The PDK used here is IHP SG13G2 with a modified .lib file: the timing, capacitance and power values were changed, while the .lef, .gds and wire RC files are unchanged. All results below are for the modified .lib, and differ from what the original PDK gives.

**config.mk**
```make
export PLATFORM = ihp-sg13g2
export DESIGN_NAME = latched_ram_ctrl
export DESIGN_NICKNAME = d
export VERILOG_FILES = /design/src/rtl/latched_ram_ctrl.sv
export SDC_FILE = /design/constraint.sdc
export NUM_CORES = 1
export LEC_CHECK = 0
export BUFFER_PORTS_ARGS = -buffer_cell sg13g2_buf_4
export CORE_MARGIN = 18
export CORE_UTILIZATION = 55
export DETAILED_ROUTE_END_ITERATION = 10
export LIB_FILES = /design/modified/sg13g2_stdcell_typ_1p20V_25C.lib
export PLACE_DENSITY = 0.8
export SLEW_MARGIN = 10
export SYNTH_ARGS = -nofsm -noshare
export SYNTH_HDL_FRONTEND = slang
export SYNTH_SLANG_ARGS = --single-unit
```
**constraint.sdc**
```tcl
create_clock -name clk -period 1.1 [get_ports clk]
set_clock_uncertainty 0.1 [all_clocks]
set_input_delay 0.11 -clock clk [delete_from_list [all_inputs] [get_ports clk]]
set_output_delay 0.11 -clock clk [all_outputs]
set_load 0.01 [all_outputs]
```
**src/rtl/latched_ram_ctrl.sv**
```systemverilog
// Word-addressed RAM with a req/ack handshake and a fixed multi-cycle access latency.
// Requests are captured in IDLE, performed after ACCESS_CYCLES edges, and acknowledged in DONE.
module latched_ram_ctrl #(
  parameter int unsigned DATA_WIDTH    = 8,
  parameter int unsigned ADDR_WIDTH    = 4,
  parameter int unsigned ACCESS_CYCLES = 2
) (
  input  logic                  clk,
  input  logic                  reset,
  input  logic                  req,
  input  logic                  we,
  input  logic [ADDR_WIDTH-1:0] addr,
  input  logic [DATA_WIDTH-1:0] wdata,
  output logic [DATA_WIDTH-1:0] rdata,
  output logic                  ack,
  output logic                  busy
);

  localparam int unsigned DEPTH = 2 ** ADDR_WIDTH;
  localparam int unsigned CNT_W = 8;

  typedef enum logic [1:0] {
    IDLE   = 2'd0,
    ACCESS = 2'd1,
    DONE   = 2'd2
  } state_t;

  state_t                state_q, state_n;
  logic [CNT_W-1:0]      cnt_q, cnt_n;
  logic                  capture;
  logic                  do_access;

  logic [ADDR_WIDTH-1:0] addr_q;
  logic                  we_q;
  logic [DATA_WIDTH-1:0] wdata_q;
  logic [DATA_WIDTH-1:0] mem [DEPTH];

  // State and latency counter registers
  always_ff @(posedge clk) begin
    if (reset) begin
      state_q <= IDLE;
      cnt_q   <= '0;
    end else begin
      state_q <= state_n;
      cnt_q   <= cnt_n;
    end
  end

  // Next-state, counter and datapath strobes
  always_comb begin
    state_n   = state_q;
    cnt_n     = cnt_q;
    capture   = 1'b0;
    do_access = 1'b0;
    case (state_q)
      IDLE: begin
        if (req) begin
          capture = 1'b1;
          cnt_n   = CNT_W'(ACCESS_CYCLES - 1);
          state_n = ACCESS;
        end
      end
      ACCESS: begin
        if (cnt_q != '0) begin
          cnt_n = cnt_q - CNT_W'(1);
        end else begin
          do_access = 1'b1;
          state_n   = DONE;
        end
      end
      DONE: begin
        state_n = IDLE;
      end
      default: begin
        state_n = IDLE;
      end
    endcase
  end

  // Request capture, memory array and registered outputs
  always_ff @(posedge clk) begin
    if (reset) begin
      addr_q  <= '0;
      we_q    <= 1'b0;
      wdata_q <= '0;
      rdata   <= '0;
      ack     <= 1'b0;
      busy    <= 1'b0;
      for (int i = 0; i < DEPTH; i++) begin
        mem[i] <= '0;
      end
    end else begin
      if (capture) begin
        addr_q  <= addr;
        we_q    <= we;
        wdata_q <= wdata;
      end
      if (do_access) begin
        if (we_q) begin
          mem[addr_q] <= wdata_q;
        end else begin
          rdata <= mem[addr_q];
        end
      end
      ack  <= (state_n == DONE);
      busy <= (state_n != IDLE);
    end
  end

endmodule
```
**ihp-sg13g2_excerpts/config.mk**
```make
# Excerpt of ihp-sg13g2/config.mk
# The design's config.mk overrides what is set with ?=.
export DONT_USE_CELLS += \
sg13g2_lgcp_1 \
sg13g2_sighold \
sg13g2_slgcp_1 \
sg13g2_dfrbp_2
export IO_PLACER_V ?= Metal2
export IO_PLACER_H ?= Metal3
export CORE_MARGIN ?= 17.5
export PLACE_DENSITY ?= 0.65
export MIN_ROUTING_LAYER    ?= Metal2
export MAX_ROUTING_LAYER    ?= Metal5
```
**ihp-sg13g2_excerpts/tech.lef**
```lef
# Excerpt of ihp-sg13g2/lef/sg13g2_tech.lef
LAYER Metal2
  TYPE ROUTING ;
  DIRECTION VERTICAL ;
  PITCH 0.48 ;
  WIDTH 0.20 ;
END Metal2
LAYER Metal3
  TYPE ROUTING ;
  DIRECTION HORIZONTAL ;
  PITCH 0.42 ;
  WIDTH 0.20 ;
END Metal3
LAYER Metal4
  TYPE ROUTING ;
  DIRECTION VERTICAL ;
  PITCH 0.48 ;
  WIDTH 0.20 ;
END Metal4
LAYER Metal5
  TYPE ROUTING ;
  DIRECTION HORIZONTAL ;
  PITCH 0.42 ;
  WIDTH 0.20 ;
END Metal5
# Excerpt of ihp-sg13g2/lef/sg13g2_stdcell.lef
SITE CoreSite
  CLASS CORE ;
  SIZE 0.48 BY 3.78 ;
END CoreSite
```
**ihp-sg13g2_excerpts/setRC.tcl**
```tcl
# Excerpt of ihp-sg13g2/setRC.tcl
# Resistance in kohm and capacitance in pF, per um of wire. Final timing uses extracted values instead.
set_layer_rc -layer Metal2 -resistance 2.53519E-03 -capacitance 1.69121E-04
set_layer_rc -layer Metal3 -resistance 1.54329E-03 -capacitance 1.82832E-04
set_layer_rc -layer Metal4 -resistance 6.31424E-04 -capacitance 1.66454E-04
set_layer_rc -layer Metal5 -resistance 6.84051E-04 -capacitance 8.57431E-05
set_wire_rc -signal -resistance 2.07259E-03 -capacitance 1.73072E-04
set_wire_rc -clock -resistance 2.48603E-03 -capacitance 1.44812E-04
```
**ihp-sg13g2_excerpts/modified/cells.lib**
```liberty
/* modified .lib: these are not the original PDK's values */
/* Excerpt of the modified library that the flow read. Cells: for some kinds of gate, the type with
   the most instances after synthesis of the first run. Some cells of the worst setup path after
   layout of the first run are included. Delay tables are given for some arcs of that path, cut to
   the rows and columns near its slews and loads. Of an arc's conditions, only those that set its
   delay on the path are kept. The other tables are samples, cut to their first index points. Other
   cells, attributes and tables are omitted. */
/* /design/modified/sg13g2_stdcell_typ_1p20V_25C.lib (modified) */
library (sg13g2_stdcell_typ_1p20V_25C) {
  delay_model : table_lookup;
  capacitive_load_unit (1,pf);
  leakage_power_unit : "1pW";
  time_unit : "1ns";
  voltage_unit : "1V";
  nom_voltage : 1.2;
  power_lut_template (POWER_7x7ds1) {
    variable_1 : input_transition_time;
    variable_2 : total_output_net_capacitance;
  }
  lu_table_template (TIMING_DELAY_7x7ds1) {
    variable_1 : input_net_transition;
    variable_2 : total_output_net_capacitance;
  }
  power_lut_template (passive_POWER_7x1ds1) {
    variable_1 : input_transition_time;
  }
  cell (sg13g2_a21oi_1) {
    area : 9.072;
    cell_leakage_power : 182.018;
    pin (Y) {
      direction : "output";
      function : "!((A1*A2)+B1)";
      timing () {
        related_pin : "A1";
        timing_sense : negative_unate;
        timing_type : combinational;
        cell_rise (TIMING_DELAY_7x7ds1) {
          index_1 ("0.0186, 0.0966, 0.174");
          index_2 ("0.001, 0.0234, 0.039");
          values ( \
            "0.0469102, 0.178703, 0.268736", \
            "0.0726478, 0.211162, 0.301619", \
            "0.0867366, 0.238452, 0.33006" \
          );
        }
      }
    }
    pin (A1) {
      direction : "input";
      capacitance : 0.00319476;
      rise_capacitance : 0.00316508;
      fall_capacitance : 0.00322444;
    }
    pin (A2) {
      direction : "input";
      capacitance : 0.00323246;
      rise_capacitance : 0.00328157;
      fall_capacitance : 0.00318335;
    }
    pin (B1) {
      direction : "input";
      capacitance : 0.00305099;
      rise_capacitance : 0.00312573;
      fall_capacitance : 0.00297626;
    }
  }
  cell (sg13g2_and2_1) {
    area : 9.072;
    cell_leakage_power : 169.26;
    pin (X) {
      direction : "output";
      function : "(A*B)";
      timing () {
        related_pin : "A";
        timing_sense : positive_unate;
        timing_type : combinational;
        cell_rise (TIMING_DELAY_7x7ds1) {
          index_1 ("0.0186, 0.0966");
          index_2 ("0.001, 0.0234");
          values ( \
            "0.0709383, 0.144538", \
            "0.105381, 0.180022" \
          );
        }
      }
    }
    pin (A) {
      direction : "input";
      capacitance : 0.00333075;
      rise_capacitance : 0.00333312;
      fall_capacitance : 0.00332837;
    }
    pin (B) {
      direction : "input";
      capacitance : 0.00332232;
      rise_capacitance : 0.00339224;
      fall_capacitance : 0.00325239;
    }
  }
  cell (sg13g2_buf_1) {
    area : 7.2576;
    cell_leakage_power : 201.88;
    pin (X) {
      direction : "output";
      function : "A";
    }
    pin (A) {
      direction : "input";
      capacitance : 0.0027387;
      rise_capacitance : 0.0027742;
      fall_capacitance : 0.0027032;
    }
  }
  cell (sg13g2_buf_2) {
    area : 9.072;
    pin (X) {
      direction : "output";
      function : "A";
      timing () {
        related_pin : "A";
        timing_sense : positive_unate;
        timing_type : combinational;
        cell_rise (TIMING_DELAY_7x7ds1) {
          index_1 ("0.0966, 0.174");
          index_2 ("0.001, 0.0468");
          values ( \
            "0.0907031, 0.159781", \
            "0.114201, 0.184716" \
          );
        }
      }
    }
    pin (A) {
      direction : "input";
      capacitance : 0.0031693;
      rise_capacitance : 0.00322223;
      fall_capacitance : 0.00311638;
    }
  }
  cell (sg13g2_dfrbpq_1) {
    area : 48.9888;
    cell_leakage_power : 673.881;
    pin (Q) {
      direction : "output";
      function : "IQ";
    }
    pin (CLK) {
      direction : "input";
      capacitance : 0.00276968;
      rise_capacitance : 0.00296935;
      fall_capacitance : 0.00253673;
      internal_power () {
        rise_power (passive_POWER_7x1ds1) {
          index_1 ("0.0186, 0.0966, 0.174");
          values ( \
            "0.0119305, 0.0115133, 0.0115419" \
          );
        }
      }
    }
    pin (D) {
      direction : "input";
      capacitance : 0.00141962;
      rise_capacitance : 0.00140953;
      fall_capacitance : 0.00142972;
    }
    pin (RESET_B) {
      direction : "input";
      capacitance : 0.00508666;
      rise_capacitance : 0.00509659;
      fall_capacitance : 0.00507838;
    }
    ff (IQ,IQN) {
      clear : "RESET_B'";
      clocked_on : "CLK";
      next_state : "D";
    }
  }
  cell (sg13g2_dfrbpq_2) {
    area : 50.8032;
    pin (Q) {
      direction : "output";
      function : "IQ";
      timing () {
        related_pin : "CLK";
        timing_sense : non_unate;
        timing_type : rising_edge;
        cell_fall (TIMING_DELAY_7x7ds1) {
          index_1 ("0.0186, 0.0966");
          index_2 ("0.001, 0.0468");
          values ( \
            "0.126765, 0.174168", \
            "0.155323, 0.202672" \
          );
        }
      }
    }
    pin (CLK) {
      direction : "input";
      capacitance : 0.00277906;
      rise_capacitance : 0.00297907;
      fall_capacitance : 0.00254571;
    }
    pin (D) {
      direction : "input";
      capacitance : 0.00142328;
      rise_capacitance : 0.00141333;
      fall_capacitance : 0.00143324;
    }
    pin (RESET_B) {
      direction : "input";
      capacitance : 0.00513072;
      rise_capacitance : 0.00514108;
      fall_capacitance : 0.00512209;
    }
    ff (IQ,IQN) {
      clear : "RESET_B'";
      clocked_on : "CLK";
      next_state : "D";
    }
  }
  cell (sg13g2_inv_1) {
    area : 5.4432;
    cell_leakage_power : 95.1348;
    pin (Y) {
      direction : "output";
      function : "!(A)";
      timing () {
        related_pin : "A";
        timing_sense : negative_unate;
        timing_type : combinational;
        cell_rise (TIMING_DELAY_7x7ds1) {
          index_1 ("0.0186, 0.0966");
          index_2 ("0.001, 0.0234, 0.039");
          values ( \
            "0.0137783, 0.0568809, 0.0858518", \
            "0.0266884, 0.0853439, 0.115469" \
          );
        }
      }
    }
    pin (A) {
      direction : "input";
      capacitance : 0.0030395;
      rise_capacitance : 0.00309435;
      fall_capacitance : 0.00298465;
    }
  }
  cell (sg13g2_mux2_1) {
    area : 18.144;
    cell_leakage_power : 386.752;
    pin (X) {
      direction : "output";
      function : "(!S*A0)+(S*A1)";
      timing () {
        related_pin : "S";
        timing_sense : negative_unate;
        timing_type : combinational;
        when : "(A0 * !A1)";
        cell_rise (TIMING_DELAY_7x7ds1) {
          index_1 ("0.0186, 0.0966");
          index_2 ("0.001, 0.0234");
          values ( \
            "0.0970721, 0.155235", \
            "0.125045, 0.183296" \
          );
        }
      }
      internal_power () {
        related_pin : "S";
        rise_power (POWER_7x7ds1) {
          index_1 ("0.0186, 0.0966, 0.174");
          index_2 ("0.001, 0.0234, 0.039");
          values ( \
            "0.0176997, 0.0184419, 0.0184955", \
            "0.0175216, 0.0182261, 0.01834", \
            "0.0174607, 0.0180272, 0.0181473" \
          );
        }
      }
    }
    pin (A0) {
      direction : "input";
      capacitance : 0.00414302;
      rise_capacitance : 0.00420628;
      fall_capacitance : 0.00407974;
    }
    pin (A1) {
      direction : "input";
      capacitance : 0.00429807;
      rise_capacitance : 0.00436108;
      fall_capacitance : 0.00423506;
    }
    pin (S) {
      direction : "input";
      capacitance : 0.00752496;
      rise_capacitance : 0.00759392;
      fall_capacitance : 0.007456;
    }
  }
  cell (sg13g2_nand3_1) {
    area : 9.072;
    cell_leakage_power : 96.7751;
    pin (Y) {
      direction : "output";
      function : "!(A*B*C)";
    }
    pin (A) {
      direction : "input";
      capacitance : 0.00334053;
      rise_capacitance : 0.00338226;
      fall_capacitance : 0.00329881;
    }
    pin (B) {
      direction : "input";
      capacitance : 0.00349101;
      rise_capacitance : 0.0036133;
      fall_capacitance : 0.00336872;
    }
    pin (C) {
      direction : "input";
      capacitance : 0.00345584;
      rise_capacitance : 0.00359629;
      fall_capacitance : 0.00331538;
    }
  }
  cell (sg13g2_nand4_1) {
    area : 10.8864;
    pin (Y) {
      direction : "output";
      function : "!(A*B*C*D)";
      timing () {
        related_pin : "A";
        timing_sense : negative_unate;
        timing_type : combinational;
        cell_fall (TIMING_DELAY_7x7ds1) {
          index_1 ("0.0186, 0.0966, 0.174");
          index_2 ("0.001, 0.0234, 0.039");
          values ( \
            "0.0411424, 0.170071, 0.258275", \
            "0.0599643, 0.194041, 0.282575", \
            "0.0732262, 0.217976, 0.307068" \
          );
        }
      }
    }
    pin (A) {
      direction : "input";
      capacitance : 0.00333039;
      rise_capacitance : 0.00336687;
      fall_capacitance : 0.00329391;
    }
    pin (B) {
      direction : "input";
      capacitance : 0.00349199;
      rise_capacitance : 0.0036041;
      fall_capacitance : 0.00337988;
    }
    pin (C) {
      direction : "input";
      capacitance : 0.00351372;
      rise_capacitance : 0.00364057;
      fall_capacitance : 0.00338688;
    }
    pin (D) {
      direction : "input";
      capacitance : 0.00347923;
      rise_capacitance : 0.00362067;
      fall_capacitance : 0.00333781;
    }
  }
  cell (sg13g2_nor2b_1) {
    area : 9.072;
    cell_leakage_power : 136.771;
    pin (Y) {
      direction : "output";
      function : "!(A+!B_N)";
      internal_power () {
        related_pin : "B_N";
        rise_power (POWER_7x7ds1) {
          index_1 ("0.0186, 0.0966");
          index_2 ("0.001, 0.0234");
          values ( \
            "0.00864436, 0.00897574", \
            "0.00844698, 0.00887113" \
          );
        }
      }
    }
    pin (A) {
      direction : "input";
      capacitance : 0.00318659;
      rise_capacitance : 0.00326714;
      fall_capacitance : 0.00310604;
    }
    pin (B_N) {
      direction : "input";
      capacitance : 0.00246986;
      rise_capacitance : 0.00250278;
      fall_capacitance : 0.00243696;
    }
  }
  cell (sg13g2_nor4_2) {
    area : 21.7728;
    pin (Y) {
      direction : "output";
      function : "!(A+B+C+D)";
      timing () {
        related_pin : "D";
        timing_sense : negative_unate;
        timing_type : combinational;
        cell_rise (TIMING_DELAY_7x7ds1) {
          index_1 ("0.0186, 0.0966");
          index_2 ("0.001, 0.0468");
          values ( \
            "0.0429635, 0.234541", \
            "0.0597107, 0.252216" \
          );
        }
      }
    }
    pin (A) {
      direction : "input";
      capacitance : 0.00627718;
      rise_capacitance : 0.00620466;
      fall_capacitance : 0.00634969;
    }
    pin (B) {
      direction : "input";
      capacitance : 0.0062317;
      rise_capacitance : 0.00621279;
      fall_capacitance : 0.00625061;
    }
    pin (C) {
      direction : "input";
      capacitance : 0.00618255;
      rise_capacitance : 0.00621316;
      fall_capacitance : 0.00615193;
    }
    pin (D) {
      direction : "input";
      capacitance : 0.00603203;
      rise_capacitance : 0.00623336;
      fall_capacitance : 0.00583069;
    }
  }
  cell (sg13g2_o21ai_1) {
    area : 9.072;
    cell_leakage_power : 244.415;
    pin (Y) {
      direction : "output";
      function : "!((A1+A2)*B1)";
      timing () {
        related_pin : "A1";
        timing_sense : negative_unate;
        timing_type : combinational;
        cell_rise (TIMING_DELAY_7x7ds1) {
          index_1 ("0.0186, 0.0966, 0.174");
          index_2 ("0.001, 0.0234");
          values ( \
            "0.0588205, 0.196792", \
            "0.0839065, 0.225308", \
            "0.100218, 0.249713" \
          );
        }
      }
    }
    pin (A1) {
      direction : "input";
      capacitance : 0.00340527;
      rise_capacitance : 0.00349882;
      fall_capacitance : 0.00331171;
    }
    pin (A2) {
      direction : "input";
      capacitance : 0.00337401;
      rise_capacitance : 0.00356282;
      fall_capacitance : 0.0031852;
    }
    pin (B1) {
      direction : "input";
      capacitance : 0.00324173;
      rise_capacitance : 0.00333262;
      fall_capacitance : 0.00315084;
    }
  }
  cell (sg13g2_or4_1) {
    area : 14.5152;
    cell_leakage_power : 188.646;
    pin (X) {
      direction : "output";
      function : "(A+B+C+D)";
      timing () {
        related_pin : "A";
        timing_sense : positive_unate;
        timing_type : combinational;
        cell_fall (TIMING_DELAY_7x7ds1) {
          index_1 ("0.0186, 0.0966");
          index_2 ("0.001, 0.0234, 0.039");
          values ( \
            "0.147197, 0.215901, 0.24834", \
            "0.167883, 0.23657, 0.269578" \
          );
        }
      }
    }
    pin (A) {
      direction : "input";
      capacitance : 0.00300191;
      rise_capacitance : 0.00301718;
      fall_capacitance : 0.00298663;
    }
    pin (B) {
      direction : "input";
      capacitance : 0.00289669;
      rise_capacitance : 0.00293741;
      fall_capacitance : 0.00285599;
    }
    pin (C) {
      direction : "input";
      capacitance : 0.00285869;
      rise_capacitance : 0.00291783;
      fall_capacitance : 0.00279957;
    }
    pin (D) {
      direction : "input";
      capacitance : 0.00276346;
      rise_capacitance : 0.00288442;
      fall_capacitance : 0.00264249;
    }
  }
  cell (sg13g2_tiehi) {
    area : 7.2576;
    cell_leakage_power : 80.7119;
    pin (L_HI) {
      direction : "output";
      function : "1";
    }
  }
}
```
The following results are with the modified .lib, not the original.
# == The excerpt's cells in the synthesized netlist of the first run ==
# synth_cells_by_type
cell_type,n,total_area_um2
dfrbpq_1,160,7838.2
mux2_1,144,2612.7
nor2b_1,135,1224.7
buf_1,46,333.8
nand3_1,36,326.6
a21oi_1,20,181.4
nand4_1,14,152.4
buf_2,12,108.9
o21ai_1,10,90.7
nor4_2,3,65.3
or4_1,3,43.5
and2_1,3,27.2
inv_1,3,16.3
tiehi,1,7.3
other types (15),119,2097.4
total,709,15126.6

# == Slew, load and delay along the final worst setup path of the first run ==
# Extracted parasitics: loads include the wires, and delays are computed at the effective capacitance, not at the whole load.
# layout_launch
path_type,reg2reg
launch_clock_arrival_ns,0.3952
# layout_arcs
cell_type,pins,edges,wire_delay_in_ns,input_transition_ns,fanout,load_pF,arc_delay_ns,out_arrival_ns
dfrbpq_2,CLK to Q,rise to fall,0.0000,0.0243,3,0.0147,0.1429,0.5381
or4_1,A to X,fall to fall,0.0001,0.0270,2,0.0107,0.1791,0.7173
nor4_2,D to Y,fall to rise,0.0001,0.0515,2,0.0137,0.1031,0.8206
buf_2,A to X,rise to rise,0.0002,0.1176,5,0.0266,0.1356,0.9563
nand4_1,A to Y,rise to fall,0.0005,0.0638,1,0.0109,0.1103,1.0672
buf_8,A to X,fall to fall,0.0001,0.1120,8,0.0919,0.1319,1.1991
buf_2,A to X,fall to fall,0.0014,0.0502,1,0.0120,0.0878,1.2884
mux2_1,S to X,fall to rise,0.0002,0.0305,1,0.0038,0.1087,1.3973
# layout_path_end
arrival_ns,1.3973
t_required_ns,1.3087
setup_slack_ns,-0.0886

The following results are with the modified .lib, not the original.
==> flow_summary.ini, run 1 <==
[run_status]
outcome = complete, but fails checks
violations = fanout limit, setup timing

[critical_path]
r2r_start = cnt_q[0]
worstPathArrival_ns = 1.40
cp_max_fo = 8
reg2regPathDepth = 7
end_kind = register
worst_r2r_endpoint = mem[0][5]
rrSetupSlack_ns = -0.09
startpoint_type = register
worst-setup-path-type = reg -> reg
critPathRequiredTime_ns = 1.31

[sta]
max_slew_margin = 0.8567
finalHoldViolations = 0
drv_slew = 0
timing.fmax_mhz = 841.3
finalWorstSetupSlack_ns = -0.08858
rsz0062_at_grt = yes
period_share = 1.081
period_minus_slack_ns = 1.189
setup_viol = 60
drv_fanout = 1
tightest_slew_ns = 0.3592
whs_ns = 0.1333

[synthesis]
avgSynthCellArea_um2 = 21.34
seq_area_frac_synth = 0.5182
synth_compound_area_frac = 0.02027
yosys.area.top_type = dfrbpq_1
synth_comb_area_leader = multiplexers
yosys_warnings = 1
syn_area_um2 = 15130
synthFlopType = dfrbpq_1
netlist.area_leader.share = 0.5182
synth.distinct_cells = 29
yosys_register_bits = 160
synth_cells = 709
yosys.area_share.simple = 0.1561
ys_top_cells_by_area = dfrbpq_1 (52%), mux2_1 (17%), nor2b_1 (8.1%)
synth_most_common_cell = dfrbpq_1
yosys.area_share.xor_xnor = 0
synth_mux_area_frac = 0.2533
synthTopCellsByCount = dfrbpq_1 (160), mux2_1 (144), nor2b_1 (135)

[worst_hold_path]
hp-start = rdata[7]
whs_path_depth = 2
hold_class = reg -> reg
hold_end = rdata[7]

[cts]
ctsHtreeMaxLevel = 5
clock-root-buffer = buf_8
cts_tree = done
clk_path_buf_depth = 3
cts.reportedPaths.clkPinSlew_ns = 0.03
cts_sinks = 160
insertion_delay_ns = 0.40
cts-buffers-inserted = 49

[die]
rows = 43
tap_cells = 0
die-width_um = 201.8
die-height_um = 201.8
start_util = 0.5620
core_um2 = 26920
dieArea_um2 = 40740
ioPinCount = 26

[routing]
antenna_left = 0
metal4_length_mm = 1.187
wl_metal2_mm = 15.67
vias_per_cell = 6.132
finalWirelength_mm = 28.80
route.metal3.wl_mm = 11.94
drt-pass1-iter-count = 4
drtIter0Drc = 376
drc = 0
avgRoutedWirePerCell_um = 28.94
dr_total_vias = 6101

[global_routing]
antenna_found_initial = 0
overflow = 0
first_global_vias = 6380
track_usage = 0.09456
grt_pass1_wl_mm = 44.76
grt_max_degree = 17

[cells_and_area]
drive_gt1_frac = 0.1407
area_growth_pct = 25.79
num_antenna_cells = 0
nets = 1013

[pwr]
powerDensity_nw_per_um2 = 905.8
leakage_nw = 940.3
vdd_ir_drop_max_v = 0.01070

[placement]
portBuffers = 25
dp_slack_ns = -0.03345
dp_hpwl_mm = 20.64
gp_congestion = 0.4809

[job]
cap_violations = 0
==> worst max path at each step <==
| stage | startpoint | end | slack, ns | depth (start not counted) |
|---|---|---|---|---|
| after floorplan | cnt_q[0] | mem[3][0] | -0.01 | 7 |
| after global placement | addr_q[2] | rdata[4] | -0.02 | 6 |
| after detailed placement | cnt_q[4] | mem[11][7] | -0.03 | 5 |
| after CTS | cnt_q[1] | mem[0][4] | -0.04 | 6 |
| after global routing | cnt_q[0] | mem[7][7] | -0.14 | 6 |
| final | cnt_q[0] | mem[0][5] | -0.09 | 7 |
==> worst max-delay path, cell delays in order, from the launching register on <==
cell and delay (ns):
dfrbpq_2 0.14, or4_1 0.18, nor4_2 0.10, buf_2 0.14, nand4_1 0.11, buf_8 0.13
buf_2 0.09, mux2_1 0.11
==> cells by family after synthesis <==
family,count (synthesis)
multiplexers,176
flip-flops,160
AND/OR/NAND/NOR,257
other,1
AO/OA/AOI/OAI,33
buffers and inverters,82
==> per-stage QoR <==
step / cell area [um2] / TNS, ns / power [mW] / utilization / cells
floorplan: 16310 / -0.1211 / 9.587 / - / 868
global placement: 17130 / -0.01671 / 9.847 / 0.6364 / 925
detailed placement: 17130 / -0.5564 / 9.866 / 0.6364 / 925
CTS: 18980 / -0.5710 / 17.21 / 0.7050 / 994
global route: 19030 / -9.105 / 17.60 / 0.7069 / 995
finish: 19030 / -1.145 / 17.24 / 0.7069 / 995
==> report_power, final <==
part           switching (mW)  internal, mW
clock                    2.06          5.27
combinational           0.542         0.719
sequential             0.0482          8.59
total                    2.65          14.6
==> registers in the layout, indices dropped and copies added (netlist names) <==
register and cells:
mem 128, cnt_q 8, rdata 8, wdata_q 8, addr_q 4, ack 1, busy 1, state_q 1
we_q 1
==> cell usage in the layout, fill, tap and decap left out, types with 2 or more instances in the layout <==
cell	instances
a21oi_1	20
a22oi_1	2
and2_1	2
buf_1	71
buf_16	19
buf_2	14
buf_4	37
buf_8	49
dfrbpq_1	154
dfrbpq_2	6
dlygate4sd3_1	16
inv_1	3
mux2_1	144
mux4_1	32
nand2_1	32
nand2b_1	3
nand3_1	36
nand4_1	14
nor2_1	5
nor2_2	4
nor2b_1	133
nor2b_2	2
nor3_1	7
nor4_1	2
nor4_2	4
o21ai_1	10
or2_1	3
or3_1	2
or4_1	3
tiehi	160
==> repair_timing <==
action / 4_1_cts / 5_1_grt
pin swaps: 3 / 3
hold buffers: 16 / 0
gates resized for setup: 14 / 11
hold endpoints to repair: 25 / 0
setup buffers: 5 / 1
endpoints found under the setup margin: 111 / 141
==> layout make-up <==
type / count / area (um2)
sequential: 160 / 7849
multi-input combinational: 466 / 6543
clock buffer: 49 / 1504
inverter: 3 / 16.33
fill: 1101 / 7889
timing repair buffer: 157 / 1954
tie: 160 / 1161
==> routing by layer <==
layer / track usage / part of all wire / up-vias
Metal2: 0.2484 / 0.54 / 2830
Metal3: 0.1397 / 0.41 / 218
Metal1: - / - / 3053
Metal4: 0.003138 / 0.041 / 0
Metal5: 0 / 0 / -
No activity file was read; power rests on OpenSTA's default activity.
==> run 2, diff against run 1 <==
--- a/config.mk
+++ b/config.mk
@@ -6,8 +6,10 @@
 export NUM_CORES = 1
 export LEC_CHECK = 0
 export BUFFER_PORTS_ARGS = -buffer_cell sg13g2_buf_4
+export CELL_PAD_IN_SITES_DETAIL_PLACEMENT = 1
+export CELL_PAD_IN_SITES_GLOBAL_PLACEMENT = 2
 export CORE_MARGIN = 18
-export CORE_UTILIZATION = 55
+export CORE_UTILIZATION = 41
 export DETAILED_ROUTE_END_ITERATION = 10
 export LIB_FILES = /design/modified/sg13g2_stdcell_typ_1p20V_25C.lib
 export PLACE_DENSITY = 0.8
The following results are with the modified .lib, not the original.
==> flow_summary.ini, run 2 (synthesized netlist as in run 1, its figures left out) <==
[cells_and_area]
drive_gt1_frac = 0.1416
num-fill-cells = 2232
area_growth_pct = 26.71
largest_reg_flops = 128
fin_cells = 1010
final_cell_area_um2 = 19170
nets = 1028
top_register = mem
final_common_cell = tiehi
final_util = 0.5295
num_antenna_cells = 0
layout_common_cells = tiehi (160), dfrbpq_1 (154), mux2_1 (144)

[cts]
insertion_delay_ns = 0.39
clock-root-buffer = buf_8
cts-buffers-inserted = 49
cts_sinks = 160
cts_tree = done
clk_path_buf_depth = 3
cts.reportedPaths.clkPinSlew_ns = 0.03
ctsHtreeMaxLevel = 5

[global_routing]
grt_max_degree = 17
overflow = 0
first_global_vias = 6465
antenna_found_initial = 0
track_usage = 0.08249
grt_pass1_wl_mm = 48.44

[sta]
max_slew_margin = 0.8891
finalHoldViolations = 0
timing.fmax_mhz = 838.4
drv_slew = 0
drv_fanout = 1
tightest_slew_ns = 0.2781
period_share = 1.084
finalWorstSetupSlack_ns = -0.09268
whs_ns = 0.1358
rsz0062_at_grt = yes
setup_viol = 121
period_minus_slack_ns = 1.193
final.setup.tns_ns = -4.961

[placement]
dp_slack_ns = -0.08119
dp_hpwl_mm = 22.70
placed_cells = 936
gp_congestion = 0.4570
portBuffers = 25
placedInstanceArea_um2 = 17200

[routing]
finalWirelength_mm = 31.21
drt-pass1-iter-count = 4
metal4_length_um = 509
drc = 0
drtIter0Drc = 274
vias_per_cell = 5.816
avgRoutedWirePerCell_um = 30.90
antenna_left = 0
dr_total_vias = 5874
route.metal3.wl_mm = 13.54
wl_metal2_mm = 17.16

[pwr]
vdd_ir_drop_max_v = 0.01130
powerDensity_nw_per_um2 = 906.1
total_power_mw = 17.37
leakage_nw = 1579

[die]
ioPinCount = 26
die-width_um = 228.1
core_um2 = 36200
tap_cells = 0
die-height_um = 228.1
rows = 50
dieArea_um2 = 52020
start_util = 0.4179

[run_status]
outcome = complete, but fails checks
violations = fanout limit, setup timing

[critical_path]
critPathRequiredTime_ns = 1.30
worstPathArrival_ns = 1.39
worst-setup-path-type = reg -> reg
end_kind = register
startpoint_type = register
cp_max_fo = 8

[worst_hold_path]
hold_class = reg -> reg

[job]
cap_violations = 0
run 2: worst max-delay path, stage by stage (launching register included):
cell,delay (ns)
dfrbpq_2,0.15
nor4_2,0.17
and3_2,0.21
buf_2,0.10
nand4_1,0.08
buf_4,0.16
mux2_1,0.13
run 2: cell type report:
cell class	instances	area (um2)	area share
tie	160	1161	0.06058
multi-input combinational	466	6530	0.3407
sequential	160	7849	0.4095
timing repair buffer	172	2107	0.1099
clock buffer	49	1504	0.07847
inverter	3	16.33	0.0008520
run 2: final timing paths:
| kind | start | end | slack (ns) | cells past startpoint |
|---|---|---|---|---|
| worst min register to register | rdata[1] | rdata[1] | 0.14 | 2 |
| worst max register to register | cnt_q[1] | mem[15][3] | -0.09 | 6 |
| worst max-delay path | cnt_q[1] | mem[15][3] | -0.09 | 6 |
| worst min-delay path | rdata[1] | rdata[1] | 0.14 | 2 |
run 2: repair_timing:
action / in CTS / in global routing
hold endpoints to repair: 23 / 0
pin swaps: 6 / 16
hold buffers: 16 / 0
resized for setup: 19 / 8
setup buffers: 5 / 5
setup endpoints to repair: 135 / 145
run 2: routing by layer:
| layer | track usage | up-vias | share of wire |
|---|---|---|---|
| Metal1 | - | 3080 | - |
| Metal2 | 0.2088 | 2721 | 0.55 |
| Metal3 | 0.1293 | 73 | 0.43 |
| Metal4 | 0.0001687 | 0 | 0.016 |
| Metal5 | 0 | - | 0 |
run 2: power by group:
part / internal (mW) / switching (mW)
sequential: 8.59 / 0.0612
combinational: 0.754 / 0.552
clock: 5.27 / 2.13
==> run 3, diff against run 2 <==
--- a/config.mk
+++ b/config.mk
@@ -8,7 +8,8 @@
 export BUFFER_PORTS_ARGS = -buffer_cell sg13g2_buf_4
 export CELL_PAD_IN_SITES_DETAIL_PLACEMENT = 1
 export CELL_PAD_IN_SITES_GLOBAL_PLACEMENT = 2
-export CORE_MARGIN = 18
+export CORE_ASPECT_RATIO = 0.75
+export CORE_MARGIN = 20
 export CORE_UTILIZATION = 41
 export DETAILED_ROUTE_END_ITERATION = 10
 export LIB_FILES = /design/modified/sg13g2_stdcell_typ_1p20V_25C.lib
The following results are with the modified .lib, not the original.
==> flow_summary.ini, run 3 (synthesized netlist as in run 1, its figures left out) <==
[critical_path]
cp_slowest_cell = and2_1
worstPathArrival_ns = 1.34
cp_slowest_stage_delay_ns = 0.20
critPathRequiredTime_ns = 1.30
worst-setup-path-type = reg -> reg
cp_max_fo = 8
r2r_start = addr_q[0]
critical_path.cell_chain = buf_1 > and2_1 > nand4_1 > buf_8 > mux2_1
end_kind = register
cp-startpoint = addr_q[0]
path_delay_family = simple AND/OR/NAND/NOR gates
startpoint_type = register
crit_buf_inv = 2

[global_routing]
overflow = 0
antenna_found_initial = 0
first_global_vias = 6501
grt_pass1_wl_mm = 47.86
track_usage = 0.07805
grt_max_degree = 17

[cts]
cts.reportedPaths.clkPinSlew_ns = 0.02
clk_path_buf_depth = 3
cts_tree = done
clock-root-buffer = buf_8
cts-buffers-inserted = 49
ctsHtreeMaxLevel = 5
insertion_delay_ns = 0.39
cts_sinks = 160

[die]
rows = 43
die-width_um = 261.8
ioPinCount = 26
start_util = 0.4206
dieArea_um2 = 54020
core_um2 = 35970
die-height_um = 206.3
tap_cells = 0

[routing]
finalWirelength_mm = 31.31
dr_total_vias = 5875
vias_per_cell = 5.863
wl_metal2_mm = 16.54
antenna_left = 0
route.metal3.wl_mm = 14.34
metal4_length_um = 392
avgRoutedWirePerCell_um = 31.24
drt-pass1-iter-count = 5
drtIter0Drc = 230
drc = 0

[sta]
finalWorstSetupSlack_ns = -0.04569
rsz0062_at_grt = yes
drv_slew = 0
drv_fanout = 1
period_share = 1.042
period_minus_slack_ns = 1.146
max_slew_margin = 0.8914
tightest_slew_ns = 0.2723
timing.fmax_mhz = 872.8
setup_viol = 85
finalHoldViolations = 0

[run_status]
outcome = complete, but fails checks
violations = fanout limit, setup timing

[worst_hold_path]
hp-start = rdata[0]
hold_class = reg -> reg

[pwr]
leakage_nw = 1575
vdd_ir_drop_max_v = 0.01411
total_power_mw = 17.35
powerDensity_nw_per_um2 = 906.4

[cells_and_area]
final_util = 0.5323
area_growth_pct = 26.57
multiInputGateArea_um2 = 6539
top_register = mem
num_antenna_cells = 0
num-fill-cells = 2178
drive_gt1_frac = 0.1447
final_common_cell = tiehi
largest_reg_flops = 128
nets = 1020
area.sequential_um2 = 7845
layout_common_cells = tiehi (160), dfrbpq_1 (156), mux2_1 (143)

[placement]
dp_slack_ns = -0.1034
portBuffers = 25
dp_hpwl_mm = 22.67
gp_congestion = 0.4767

[job]
cap_violations = 0
-- run 3: timing repair --
item,CTS,global route
endpoints found under the hold margin,24,0
pin swaps,8,8
setup buffers,6,2
endpoints found under the setup margin,132,147
hold buffers,16,0
resized for setup,15,14
-- run 3: power by group --
| group | switching [mW] | internal [mW] | total, mW |
|---|---|---|---|
| combinational | 0.559 | 0.760 | 1.32 |
| clock | 2.11 | 5.27 | 7.39 |
| sequential | 0.0569 | 8.59 | 8.65 |
| total | 2.73 | 14.6 | 17.4 |
-- run 3: worst paths after layout --
kind | end | slack, ns | cells past startpoint
max | mem[3][6] | -0.05 | 5
max reg2reg | mem[3][6] | -0.05 | 5
min reg2reg | rdata[0] | 0.13 | 2
min | rdata[0] | 0.13 | 2
-- run 3: per-layer routing --
layer   vias up  global-route usage  part of all wire
Metal1     3070                   -                 -
Metal2     2746              0.1893              0.53
Metal3       57              0.1296              0.46
Metal4        2                   0             0.013
Metal5        -                   0            0.0012
-- run 3: through the flow --
stage	instances	hold WS (ns)	instance area (um2)	setup TNS, ns
6_report	1002	0.1324	19150	-1.351
5_1_grt	1002	0.1156	19150	-10.10
4_1_cts	1001	0.1141	19070	-3.340
3_5_place_dp	930	0.1283	17160	-8.894
3_3_place_gp	930	0.1313	17160	-6.015
2_1_floorplan	868	0.09775	16310	-0.1211
-- run 3: worst min-delay path, cell delays in order, from the launching register on --
cell	delay [ns]
dfrbpq_1	0.14
nand3_1	0.03
nand3_1	0.04
-- run 3: final cells by class --
type / count / area share
inverter: 3 / 0.0008529
multi-input combinational: 466 / 0.3415
sequential: 160 / 0.4098
clock buffer: 49 / 0.07856
timing repair buffer: 164 / 0.1086
tie: 160 / 0.06065
